<file path="src/rtl/fan_pwm_gen.sv">
// Fan PWM generator: PID output -> duty cycle, PWM pin and PID enable pulse.
// Duty updates only at period start; includes min-duty floor and kick-start.
module fan_pwm_gen #(
    parameter int ADC_BITWIDTH = 8,
    parameter int PRESCALE     = 4,
    parameter int KICK_PERIODS = 16,
    parameter int MIN_DUTY     = 0
) (
    input  logic                    clk_i,
    input  logic                    rst_i,
    input  logic                    enable_i,
    input  logic [ADC_BITWIDTH:0]   pid_val_i,
    output logic                    pwm_o,
    output logic                    pid_en_o,
    output logic [ADC_BITWIDTH-1:0] duty_o,
    output logic                    kick_o
);

    localparam int N   = ADC_BITWIDTH;
    localparam int PSW = (PRESCALE > 1) ? $clog2(PRESCALE) : 1;
    localparam int KW  = (KICK_PERIODS > 0) ? $clog2(KICK_PERIODS + 1) : 1;

    localparam logic [PSW-1:0] PSC_MAX   = PSW'(PRESCALE - 1);
    localparam logic [N-1:0]   CNT_MAX   = {{(N-1){1'b1}}, 1'b0};
    localparam logic [N-1:0]   DUTY_FULL = {N{1'b1}};
    localparam logic [KW-1:0]  KICK_LD   = KW'(KICK_PERIODS);
    localparam bit             KICK_EN   = (KICK_PERIODS > 0);

    // Registered state
    logic [PSW-1:0] psc_q, psc_d;
    logic [N-1:0]   cnt_q, cnt_d;
    logic [KW-1:0]  k_q, k_d;
    logic [N-1:0]   d_q, d_d;
    logic [N-1:0]   duty_q, duty_d;
    logic           kick_q, kick_d;
    logic           pwm_q, pwm_d;
    logic           pid_en_q, pid_en_d;
    logic           run_q, run_d;

    // Combinational helpers
    logic           neg;
    logic [N-1:0]   t_raw;
    logic [N-1:0]   t_floor;
    logic           tick;
    logic           ps;
    logic [KW-1:0]  k_ps;
    logic [N-1:0]   e_ps;

    // Negative PID output means "no drive"; otherwise take the magnitude bits.
    always_comb begin
        neg   = pid_val_i[N];
        t_raw = neg ? '0 : pid_val_i[N-1:0];
    end

    // Nonzero targets below the floor are raised to it; zero stays zero.
    if (MIN_DUTY > 0) begin : g_floor
        localparam logic [N-1:0] MIN_D = N'(MIN_DUTY);
        assign t_floor = ((t_raw != '0) && (t_raw < MIN_D)) ? MIN_D : t_raw;
    end else begin : g_nofloor
        assign t_floor = t_raw;
    end

    // Period start: end of the last tick of a period, or the first enabled cycle.
    always_comb begin
        tick = (psc_q == PSC_MAX);
        ps   = enable_i && (!run_q || (tick && (cnt_q == CNT_MAX)));
    end

    // Kick counter value to load at period start.
    always_comb begin
        k_ps = k_q;
        if (KICK_EN && (d_q == '0) && (t_floor != '0)) begin
            k_ps = KICK_LD;
        end else if (t_floor == '0) begin
            k_ps = '0;
        end else if (k_q != '0) begin
            k_ps = k_q - KW'(1);
        end
        e_ps = (k_ps != '0) ? DUTY_FULL : t_floor;
    end

    // Next-state logic for counters, duty registers and outputs.
    always_comb begin
        psc_d    = psc_q;
        cnt_d    = cnt_q;
        k_d      = k_q;
        d_d      = d_q;
        duty_d   = duty_q;
        kick_d   = kick_q;
        pid_en_d = 1'b0;
        run_d    = run_q;
        pwm_d    = 1'b0;
        if (!enable_i) begin
            psc_d  = '0;
            cnt_d  = '0;
            k_d    = '0;
            d_d    = '0;
            duty_d = '0;
            kick_d = 1'b0;
            run_d  = 1'b0;
        end else begin
            pwm_d = (cnt_q < duty_q);
            if (ps) begin
                psc_d    = '0;
                cnt_d    = '0;
                run_d    = 1'b1;
                pid_en_d = 1'b1;
                d_d      = t_floor;
                k_d      = k_ps;
                duty_d   = e_ps;
                kick_d   = (k_ps != '0);
            end else begin
                psc_d = tick ? '0 : psc_q + PSW'(1);
                if (tick) begin
                    cnt_d = (cnt_q == CNT_MAX) ? '0 : cnt_q + N'(1);
                end
            end
        end
    end

    // State registers with synchronous reset.
    always_ff @(posedge clk_i) begin
        if (rst_i) begin
            psc_q    <= '0;
            cnt_q    <= '0;
            k_q      <= '0;
            d_q      <= '0;
            duty_q   <= '0;
            kick_q   <= 1'b0;
            pwm_q    <= 1'b0;
            pid_en_q <= 1'b0;
            run_q    <= 1'b0;
        end else begin
            psc_q    <= psc_d;
            cnt_q    <= cnt_d;
            k_q      <= k_d;
            d_q      <= d_d;
            duty_q   <= duty_d;
            kick_q   <= kick_d;
            pwm_q    <= pwm_d;
            pid_en_q <= pid_en_d;
            run_q    <= run_d;
        end
    end

    assign pwm_o    = pwm_q;
    assign pid_en_o = pid_en_q;
    assign duty_o   = duty_q;
    assign kick_o   = kick_q;

endmodule

</file>
<file path="config.mk">
export PLATFORM = ihp-sg13g2
export DESIGN_NAME = fan_pwm_gen
export DESIGN_NICKNAME = d
export VERILOG_FILES = /design/src/rtl/fan_pwm_gen.sv
export SDC_FILE = /design/constraint.sdc
export NUM_CORES = 1
export LEC_CHECK = 0
export CORE_UTILIZATION = 40
export CTS_CLUSTER_SIZE = 7
export DETAILED_ROUTE_END_ITERATION = 12
export DONT_BUFFER_PORTS = 1
export PLACE_DENSITY = 0.52
export SYNTH_ARGS = -nofsm -noshare
export SYNTH_HDL_FRONTEND = slang
export SYNTH_SLANG_ARGS = --single-unit
</file>
<file path="constraint.sdc">
create_clock -name clk_i -period 2.54 [get_ports clk_i]
set_clock_uncertainty 0.15 [all_clocks]
set_input_delay 0.254 -clock clk_i [delete_from_list [all_inputs] [get_ports clk_i]]
set_output_delay 0.254 -clock clk_i [all_outputs]
set_load 0.005 [all_outputs]
</file>
==> results of run 1 <==
==> layout make-up <==
class	instances	area [um2]
Clock buffer	9	131
Clock inverter	5	27.2
Fill cell	487	4170
Inverter	11	59.9
Multi-Input combinational cell	156	1420
Sequential cell	35	1710
Tie cell	35	254
Timing Repair Buffer	9	65.3
==> logic make-up after synthesis <==
group / count (synthesis)
xor+xnor: 7
other cells: 1
buf+inv: 18
flops: 35
compound gates: 36
simple gates: 113
==> worst register-to-register path: cells and delay by family, from the launching register on <==
kind | cells | stage delay, ns
simple gates | 4 | 0.79
flops | 1 | 0.26
buf+inv | 2 | 0.34
compound gates | 1 | 0.15
==> final timing paths <==
| path | start | to | slack, ns | depth (start not counted) |
|---|---|---|---|---|
| setup / recovery | cnt_q[1]$_SDFFE_PP0P_ | duty_o[3]$_SDFFE_PP0P_ | 0.72 | 7 |
| hold reg to reg | d_q[3]$_SDFFE_PP0P_ | d_q[3]$_SDFFE_PP0P_ | 0.15 | 2 |
| hold / removal | pid_val_i[8] | d_q[1]$_SDFFE_PP0P_ | 0.04 | 3 |
| setup reg to reg | cnt_q[1]$_SDFFE_PP0P_ | duty_o[3]$_SDFFE_PP0P_ | 0.72 | 7 |
==> registers in the layout, summed over array words and instances, names as in the netlist <==
signal    cells
pwm_o         1
duty_o        8
cnt_q         8
psc_q         2
kick_o        1
d_q           8
k_q           5
pid_en_o      1
run_q         1
==> cells in the final DEF (no fill, tap or decap), types with 2 or more instances in the layout <==
master / synthesis / layout
dfrbpq_1: 35 / 35
tiehi: 1 / 35
nand2_1: 29 / 29
nor2_1: 23 / 23
nor3_1: 19 / 19
a21oi_1: 19 / 19
inv_1: 11 / 16
nor2b_1: 12 / 12
o21ai_1: 9 / 9
buf_4: 2 / 9
buf_1: 4 / 9
nand3_1: 7 / 7
nand2b_1: 5 / 5
nor4_1: 5 / 5
xnor2_1: 4 / 4
a22oi_1: 4 / 4
nand4_1: 3 / 3
and2_1: 3 / 3
xor2_1: 3 / 3
nand3b_1: 3 / 3
a221oi_1: 2 / 2
and3_1: 2 / 2
==> metal layers <==
metal,share of wire (%),global-route usage [%]
Metal2,52,13.3
Metal3,45,8.94
Metal4,2.9,0.0604
Metal5,0,0
==> metrics by stage <==
step	setup slack (ns)	instances	area, um2
floorplan	1.16	244	3530
global placement	0.831	246	3520
detailed placement	0.708	246	3520
CTS	0.691	260	3680
global route	0.519	260	3680
finish	0.715	260	3680
==> power by group through the flow <==
stage | Combinational, mW | Sequential, mW | Clock (mW)
finish | 0.0566 | 0.766 | 0.268
global route | 0.0653 | 0.767 | 0.305
CTS | 0.0564 | 0.767 | 0.281
detailed placement | 0.0560 | 0.776 | 0
global placement | 0.0545 | 0.776 | 0
floorplan | 0.0478 | 0.772 | 0
==> flow_summary.json, run 1 <==
{
  "dr_wl_metal4_um": 171,
  "swShare_pct": 16.2,
  "metal3_length_mm": 2.64,
  "wire_per_inst_um": 22.4,
  "vias": 1523,
  "layout.nets": 269,
  "num_rows": 23,
  "yosysSeqAreaShare_pct": 52.2,
  "cts_setup_buffers": 0,
  "synth.mux.area_fraction_pct": 0,
  "arrival_ns": 1.75,
  "routed_wl_mm": 5.83,
  "yosys.area_share.simple_pct": 29.5,
  "critPathCaptureType": "flip-flop",
  "cp-start-kind": "flip-flop",
  "criticalPathCategory": "flip-flop to flip-flop",
  "setup-violations-final": 0,
  "max_freq_ghz": 0.548,
  "whs_ns": 0.0432,
  "power.switching_mw": 0.177,
  "grt_start_max_net_pins": 11,
  "pwr-share-seq_pct": 70.3,
  "initial_core_util_pct": 41.9,
  "crit_top_cell": "buf_1",
  "synthFlopType": "dfrbpq_1",
  "cts_resized": 0,
  "finalCriticalPeriod_ns": 1.82,
  "yosys.area.top_type": "dfrbpq_1",
  "clock_power_share_pct": 24.5,
  "hold_viol": 0,
  "critical_path.max_fanout": 8,
  "overflow": 0,
  "ys_seq_elements": 35,
  "groute.usage.overall_pct": 5.45,
  "core_um2": 7850,
  "synth_comb_area_leader": "simple AND/OR/NAND/NOR gates",
  "hold_buffers": 0,
  "hold_path.class": "input pin to flip-flop",
  "power_mw": 1.09,
  "p_int_mw": 0.913,
  "tap_cells": 0,
  "status": "finished clean",
  "grt_pass1_vias": 1559,
  "ys_types": 27,
  "rsz0062_at_grt": "false",
  "setup_tns_ns": 0,
  "clockRootBuffer": "buf_4",
  "synth-compound-area-share_pct": 10.8,
  "synth_top_cells_by_area": "dfrbpq_1 52%, nand2_1 6.4%, a21oi_1 5.2%",
  "first_pass_iters": 4,
  "cts.path.max_buffers": 2,
  "htree_levels": 3,
  "clkLatencyLatePin_ns": 0.22,
  "p_per_area_nw_per_um2": 297,
  "drv_fanout": 0,
  "die-area_um2": 15800,
  "worstPathRequired_ns": 2.47,
  "drive_gt1_share_pct": 3.85,
  "crit_family": "simple AND/OR/NAND/NOR gates",
  "place_congestion": 0.496,
  "worst_slew_pin_slew_ns": 0.380,
  "wl_metal2_mm": 3.02,
  "ios": 23,
  "final_max_slew_viol_count": 0,
  "synthToLayoutAreaGrowth_pct": 11.8,
  "cts_made_buffers": 9,
  "drv_cap": 0,
  "die_h_um": 126,
  "synth.most_common_cell": "dfrbpq_1",
  "synthDominantCellAreaShare_pct": 52.2,
  "slew_headroom_pct": 84.9,
  "p_leak_nw": 267,
  "antenna_found_initial": 0,
  "ant_nets": 0,
  "cts_tree": "done",
  "synthXorXnorAreaFrac_pct": 3.09,
  "irDropWorstVdd_mv": 1.59,
  "max_stage_delay_ns": 0.33,
  "fp.dieW_um": 126,
  "cp_num_buf_inv": 2,
  "cpMaxStageDelayCell": "or4_1",
  "drc_errors": 0,
  "syn_avg_cell_area_um2": 15.7,
  "grt_pass1_wl_mm": 9.37,
  "drt-vias-per-instance": 5.86,
  "netlist_area_um2": 3290,
  "path_cells": "nand4_1, or4_1, a21oi_2, buf_1, buf_1, nor2_1, nor3_1",
  "postSynthCellCount": 210,
  "utilization_pct": 46.9,
  "synth_warnings": 1,
  "diodes": 0,
  "period_share_pct": 71.8,
  "port_buffers": 0,
  "clock_sinks": 35,
  "clkTransAtPathRegs_ns": 0.04,
  "detailed_place_hpwl_mm": 4.64,
  "drtIter0Drc": 48,
  "ys_top_cells_by_count": "35 x dfrbpq_1, 29 x nand2_1, 23 x nor2_1, 19 x a21oi_1, 19 x nor3_1",
  "p_comb_share_pct": 5.2
}
(Power assumes the default switching activity.)
==> run 2: changes to the inputs <==
ABC_AREA = 1   (was unset)
PLACE_DENSITY = 0.54   (was 0.52)
clock period = 1.62 ns   (was 2.54 ns; I/O delays follow)
==> run 2 against run 1 <==
Against the previous run:
- final cell count increased by 12%
- worst hold slack got worse by 0.038 ns
- synthesized area increased by 6.1%
- setup slack got worse by 0.56 ns
- register-to-register slack got worse by 0.56 ns
- sequential power increased by 58%
- non-clock buffer count increased by 13
- clock power increased by 56%
- critical path type unchanged
==> flow_summary.json, run 2 <==
{
  "status": "finished clean",
  "drc_errors": 0,
  "syn_avg_cell_area_um2": 15.4,
  "grt_pass1_wl_mm": 9.22,
  "routed_wl_mm": 5.62,
  "ys_types": 30,
  "detailed_place_hpwl_mm": 4.39,
  "irDropWorstVdd_mv": 1.93,
  "hold_path.class": "input pin to flip-flop",
  "critical_path.max_fanout": 8,
  "max_freq_ghz": 0.682,
  "place_congestion": 0.456,
  "rsz0062_at_grt": "false",
  "antenna_found_initial": 0,
  "grt_pass1_vias": 1535,
  "cts.path.max_buffers": 2,
  "clock_sinks": 35,
  "netlist_area_um2": 3490,
  "ys_seq_elements": 35,
  "criticalPathCategory": "flip-flop to flip-flop",
  "die-area_um2": 16500,
  "ant_nets": 0,
  "overflow": 0,
  "grt_start_max_net_pins": 9,
  "drt-vias-per-instance": 5.18,
  "crit_family": "simple AND/OR/NAND/NOR gates",
  "tap_cells": 0,
  "finalCriticalPeriod_ns": 1.47,
  "ios": 23,
  "ff2ff_setup_slack_ns": 0.15,
  "period_share_pct": 90.5,
  "r2r_end": "duty_o[6]$_SDFFE_PP0P_",
  "p_leak_nw": 286,
  "setup-violations-final": 0,
  "postSynthCellCount": 226,
  "mostFrequentLayoutCells": "39 x nor2_1, 35 x dfrbpq_1, 35 x tiehi",
  "cpMaxStageDelayCell": "dfrbpq_1",
  "yosysSeqAreaShare_pct": 49.2,
  "synth.most_common_cell": "nor2_1",
  "first_pass_iters": 4,
  "use_metal4_pct": 0,
  "ys_top_cells_by_count": "39 x nor2_1, 35 x dfrbpq_1, 29 x a21oi_1, 23 x inv_1, 20 x nand2_1",
  "setup_tns_ns": 0,
  "drive_gt1_share_pct": 17.9,
  "crit_path_start": "cnt_q[2]$_SDFFE_PP0P_",
  "num_rows": 24,
  "layout_commonest_cell": "nor2_1",
  "wire_per_inst_um": 19.4,
  "drv_fanout": 0,
  "drv_cap": 0,
  "cp-start-kind": "flip-flop",
  "crit_top_cell": "nand2_2",
  "synth_top_cells_by_area": "dfrbpq_1 49%, nor2_1 8.1%, a21oi_1 7.5%",
  "hold-path-cell-count": 4,
  "final_max_slew_viol_count": 0,
  "max_stage_delay_ns": 0.23,
  "port_buffers": 0,
  "critPathCaptureType": "flip-flop",
  "grt_util_metal3_pct": 7.88,
  "hold_viol": 0,
  "r2r_cells": 10,
  "groute.usage.overall_pct": 5.34,
  "arrival_ns": 1.41,
  "synthFlopType": "dfrbpq_1",
  "yosys.area.top_type": "dfrbpq_1",
  "hp-start": "pid_val_i[8]",
  "worst_slew_pin_slew_ns": 0.217,
  "cts_made_buffers": 9,
  "path_cells": "nand2_2, nor3_2, nand3_1, nand2_2, nand2_2, buf_4, buf_2, nor2b_2, a21oi_1, a21oi_1",
  "fp.dieW_um": 128,
  "synth_warnings": 1,
  "drtIter0Drc": 67,
  "core_um2": 8400,
  "pwr-share-seq_pct": 68.8,
  "initial_core_util_pct": 41.5,
  "htree_levels": 3,
  "swShare_pct": 16.8,
  "die_h_um": 128,
  "slew_headroom_pct": 91.4,
  "clkTransAtPathRegs_ns": 0.04,
  "cp_num_buf_inv": 2,
  "holdPathEnd": "d_q[0]$_SDFFE_PP0P_",
  "clkLatencyLatePin_ns": 0.22,
  "worstPathRequired_ns": 1.57,
  "p_int_mw": 1.46,
  "placed_cells": 268,
  "layout.nets": 299,
  "stdcell_count": 290,
  "clock_power_share_pct": 23.7,
  "worstReg2RegStart": "cnt_q[2]$_SDFFE_PP0P_",
  "synthDominantCellAreaShare_pct": 49.2,
  "diodes": 0,
  "grt-busiest-layer": "Metal2",
  "p_per_area_nw_per_um2": 438,
  "clockRootBuffer": "buf_4",
  "synthToLayoutAreaGrowth_pct": 15.1,
  "metal2_usage_pct": 14.2,
  "cts_tree": "done",
  "p_comb_share_pct": 7.5,
  "power.switching_mw": 0.296,
  "vias": 1501
}
[run 2: changes by cell type in the layout (fill, tap and decap cells not counted), moves of 4 or more]
cell	change
nor2b_2	+6
inv_1	+12
dlygate4sd3_1	+8
a21oi_2	+10
nor3_1	-11
nor2_2	+5
a21oi_1	+10
nor2_1	+16
nor2b_1	-6
nand3_1	-4
nand2_1	-9
nor4_1	-4
nand2_2	+10
[run 2: timing repair]
| action | CTS | global route |
|---|---|---|
| hold buffers | 8 | 0 |
| gates resized for setup | 0 | 2 |
| endpoints found under the hold margin | 13 | 0 |
| setup buffers | 0 | 0 |
| setup endpoints to repair | 0 | 3 |
[run 2: worst reg2reg max path, stage by stage, from the launching register on]
cell and delay [ns]:
dfrbpq_1 0.23, nand2_2 0.08, nor3_2 0.11, nand3_1 0.15, nand2_2 0.07, nand2_2 0.09, buf_4 0.12, buf_2 0.13
nor2b_2 0.09, a21oi_1 0.05, a21oi_1 0.08
[run 2: worst max path at each step]
stage | slack [ns] | cells past startpoint | to
2_1_floorplan | 0.43 | 9 | kick_o$_SDFFE_PP0P_
3_3_place_gp | 0.19 | 10 | duty_o[1]$_SDFFE_PP0P_
3_5_place_dp | 0.16 | 10 | duty_o[1]$_SDFFE_PP0P_
4_1_cts | 0.11 | 10 | duty_o[1]$_SDFFE_PP0P_
5_1_grt | 0.02 | 10 | duty_o[6]$_SDFFE_PP0P_
6_report | 0.15 | 10 | duty_o[6]$_SDFFE_PP0P_
[run 2: per-layer routing]
layer	vias to the layer above	share of wire [%]	wire [um]
Metal4	0	1.7	94
Metal2	641	57	3180
Metal3	13	42	2340
Metal5	-	0	0
Metal1	847	-	-
[run 2: power groups by stage]
| stage | Clock (mW) | Combinational [mW] | Sequential [mW] |
|---|---|---|---|
| after detailed placement | 0 | 0.118 | 1.23 |
| after floorplan | 0 | 0.106 | 1.22 |
| after global placement | 0 | 0.118 | 1.23 |
| after global routing | 0.472 | 0.150 | 1.21 |
| after CTS | 0.439 | 0.132 | 1.21 |
| final | 0.417 | 0.133 | 1.21 |
[run 2: cells by family (layout without fill, tap and decap cells)]
logic type	after synthesis	count (layout)	synth area share, %
compound gates	49	49	14.7
xor+xnor	3	3	1.25
buf+inv	33	63	8.32
flops	35	35	49.2
other cells	1	35	0.208
simple gates	105	105	26.4
[run 2: per-stage QoR]
step                util, %  total power, mW  hold slack (ns)  setup slack (ns)  instance area (um2)
floorplan                 -             1.33            0.101             0.431                 3730
global placement       44.3             1.34            0.122             0.191                 3720
detailed placement     44.3             1.34            0.122             0.156                 3720
CTS                    47.7             1.78          0.00418             0.112                 4010
global route           47.8             1.84          0.00115            0.0175                 4020
finish                 47.8             1.76          0.00529             0.153                 4020
[run 2: cell type report]
type | count | area [um2]
Clock buffer | 9 | 131
Inverter | 27 | 169
Sequential cell | 35 | 1710
Fill cell | 524 | 4390
Clock inverter | 5 | 27.2
Multi-Input combinational cell | 157 | 1480
Timing Repair Buffer | 22 | 245
Tie cell | 35 | 254
==> run 3: changes to the inputs <==
CORE_UTILIZATION = 56   (was 40)
PLACE_DENSITY = 0.73   (was 0.54)
SLEW_MARGIN = 15   (was unset)
==> run 3 against run 2 <==
Against the previous run:
- count of clock-buffer cells in the layout did not move
- sequential share of layout area rose by 0.39 points
- cell area fell by 0.90%
- wire length fell by 4.3%
- largest cell class unchanged
- non-clock buffer count fell by 4
- highest routed layer unchanged
- first-iteration DRC count rose by 36%
==> flow_summary.json, run 3 (synthesis gave the netlist of run 2 again) <==
{
  "groute.usage.overall_pct": 6.43,
  "clkLatencyLatePin_ns": 0.22,
  "die-area_um2": 13000,
  "hold_viol": 0,
  "die_h_um": 114,
  "hold-path-cell-count": 3,
  "worstPathRequired_ns": 1.57,
  "grt_pass1_vias": 1482,
  "drive_gt1_share_pct": 17.5,
  "worstReg2RegStart": "cnt_q[6]$_SDFFE_PP0P_",
  "slew_headroom_pct": 92.0,
  "highest_layer": "Metal4",
  "stdcell_count": 286,
  "p_leak_nw": 139,
  "ff2ff_setup_slack_ns": 0.19,
  "drv_cap": 0,
  "hp-start": "enable_i",
  "multi_input_area_um2": 1480,
  "cts_resized": 0,
  "critical_path.max_fanout": 8,
  "overflow": 0,
  "clock_sinks": 35,
  "initial_core_util_pct": 59.0,
  "place_congestion": 0.456,
  "critPathCaptureType": "flip-flop",
  "diodes": 0,
  "status": "finished clean",
  "cts_tree": "done",
  "metal3_length_mm": 2.15,
  "wire_per_inst_um": 18.8,
  "ios": 23,
  "crit_family": "simple AND/OR/NAND/NOR gates",
  "dr_wl_metal4_um": 118,
  "clockRootBuffer": "buf_4",
  "pre_cts_ws_ns": 0.209,
  "grt_start_max_net_pins": 9,
  "arrival_ns": 1.38,
  "clkTransAtPathRegs_ns": 0.04,
  "stdcell_area_um2": 3980,
  "drt-vias-per-instance": 5.09,
  "placed_cells": 265,
  "core_um2": 5910,
  "fp.dieW_um": 114,
  "cts.path.max_buffers": 2,
  "hold_path.class": "input pin to flip-flop",
  "r2r_end": "duty_o[4]$_SDFFE_PP0P_",
  "port_buffers": 0,
  "num-fill-cells": 298,
  "power_mw": 1.76,
  "path_cells": "inv_1, nor3_2, nand3_1, nand2_2, nand2_2, buf_1, buf_1, a21oi_1, a21oi_1",
  "drtIter0Drc": 91,
  "routed_wl_mm": 5.38,
  "holdPathEnd": "k_q[0]$_SDFFE_PP0P_",
  "place_area_um2": 3710,
  "drv_fanout": 0,
  "layout.nets": 295,
  "cpMaxStageDelayCell": "dfrbpq_1",
  "layout_commonest_cell": "nor2_1",
  "first_pass_iters": 4,
  "htree_levels": 3,
  "p_per_area_nw_per_um2": 442,
  "criticalPathCategory": "flip-flop to flip-flop",
  "cp_num_buf_inv": 3,
  "wl_metal2_mm": 3.11,
  "grt_pass1_wl_mm": 8.74,
  "ant_nets": 0,
  "synthToLayoutAreaGrowth_pct": 14.1,
  "drc_errors": 0,
  "vias": 1456,
  "setup-violations-final": 0,
  "r2r_cells": 9,
  "irDropWorstVdd_mv": 6.74,
  "whs_ns": 0.0144,
  "tap_cells": 0,
  "utilization_pct": 67.3,
  "num_rows": 20,
  "detailed_place_hpwl_mm": 4.16,
  "max_stage_delay_ns": 0.21,
  "max_freq_ghz": 0.700,
  "seq_area_um2": 1710,
  "antenna_found_initial": 0,
  "final_max_slew_viol_count": 0,
  "finalCriticalPeriod_ns": 1.43,
  "worst_slew_pin_slew_ns": 0.200,
  "setup_tns_ns": 0,
  "mostFrequentLayoutCells": "39 x nor2_1, 35 x dfrbpq_1, 35 x tiehi",
  "period_share_pct": 88.1,
  "cts_made_buffers": 9,
  "layout_setup_ws_ns": 0.192,
  "rsz0062_at_grt": "false",
  "cp-start-kind": "flip-flop"
}
run 3: worst max path at each step:
| stage | startpoint | to | slack [ns] | depth (start not counted) |
|---|---|---|---|---|
| 4_1_cts | cnt_q[2]$_SDFFE_PP0P_ | duty_o[4]$_SDFFE_PP0P_ | 0.20 | 9 |
| 5_1_grt | cnt_q[6]$_SDFFE_PP0P_ | duty_o[4]$_SDFFE_PP0P_ | 0.07 | 9 |
| 3_3_place_gp | cnt_q[2]$_SDFFE_PP0P_ | duty_o[2]$_SDFFE_PP0P_ | 0.23 | 9 |
| 3_5_place_dp | cnt_q[2]$_SDFFE_PP0P_ | duty_o[4]$_SDFFE_PP0P_ | 0.21 | 9 |
| 2_1_floorplan | cnt_q[2]$_SDFFE_PP0P_ | kick_o$_SDFFE_PP0P_ | 0.43 | 9 |
| 6_report | cnt_q[6]$_SDFFE_PP0P_ | duty_o[4]$_SDFFE_PP0P_ | 0.19 | 9 |
run 3: final cells by class:
class	instances	area share, %
Tie cell	35	6.38
Sequential cell	35	43.1
Clock inverter	5	0.684
Clock buffer	9	3.28
Timing Repair Buffer	18	5.24
Multi-Input combinational cell	157	37.1
Inverter	27	4.24
run 3: per-layer routing:
metal	track usage, %	vias up
Metal5	0	-
Metal4	0.0373	0
Metal3	9.36	24
Metal2	17.3	597
Metal1	-	835
run 3: what timing repair did:
action,CTS,global route
endpoints found under the hold margin,14,0
setup buffers,0,0
hold buffers,7,0
run 3: report_power, final:
group | total (mW) | switching [mW] | internal, mW
sequential | 1.21 | 0.0139 | 1.20
clock | 0.421 | 0.208 | 0.213
combinational | 0.129 | 0.0771 | 0.0523
run 3: worst min-delay path, cell delays in order:
cell and delay, ns:
nor2b_1 0.10, o21ai_1 0.06, a21oi_1 0.04
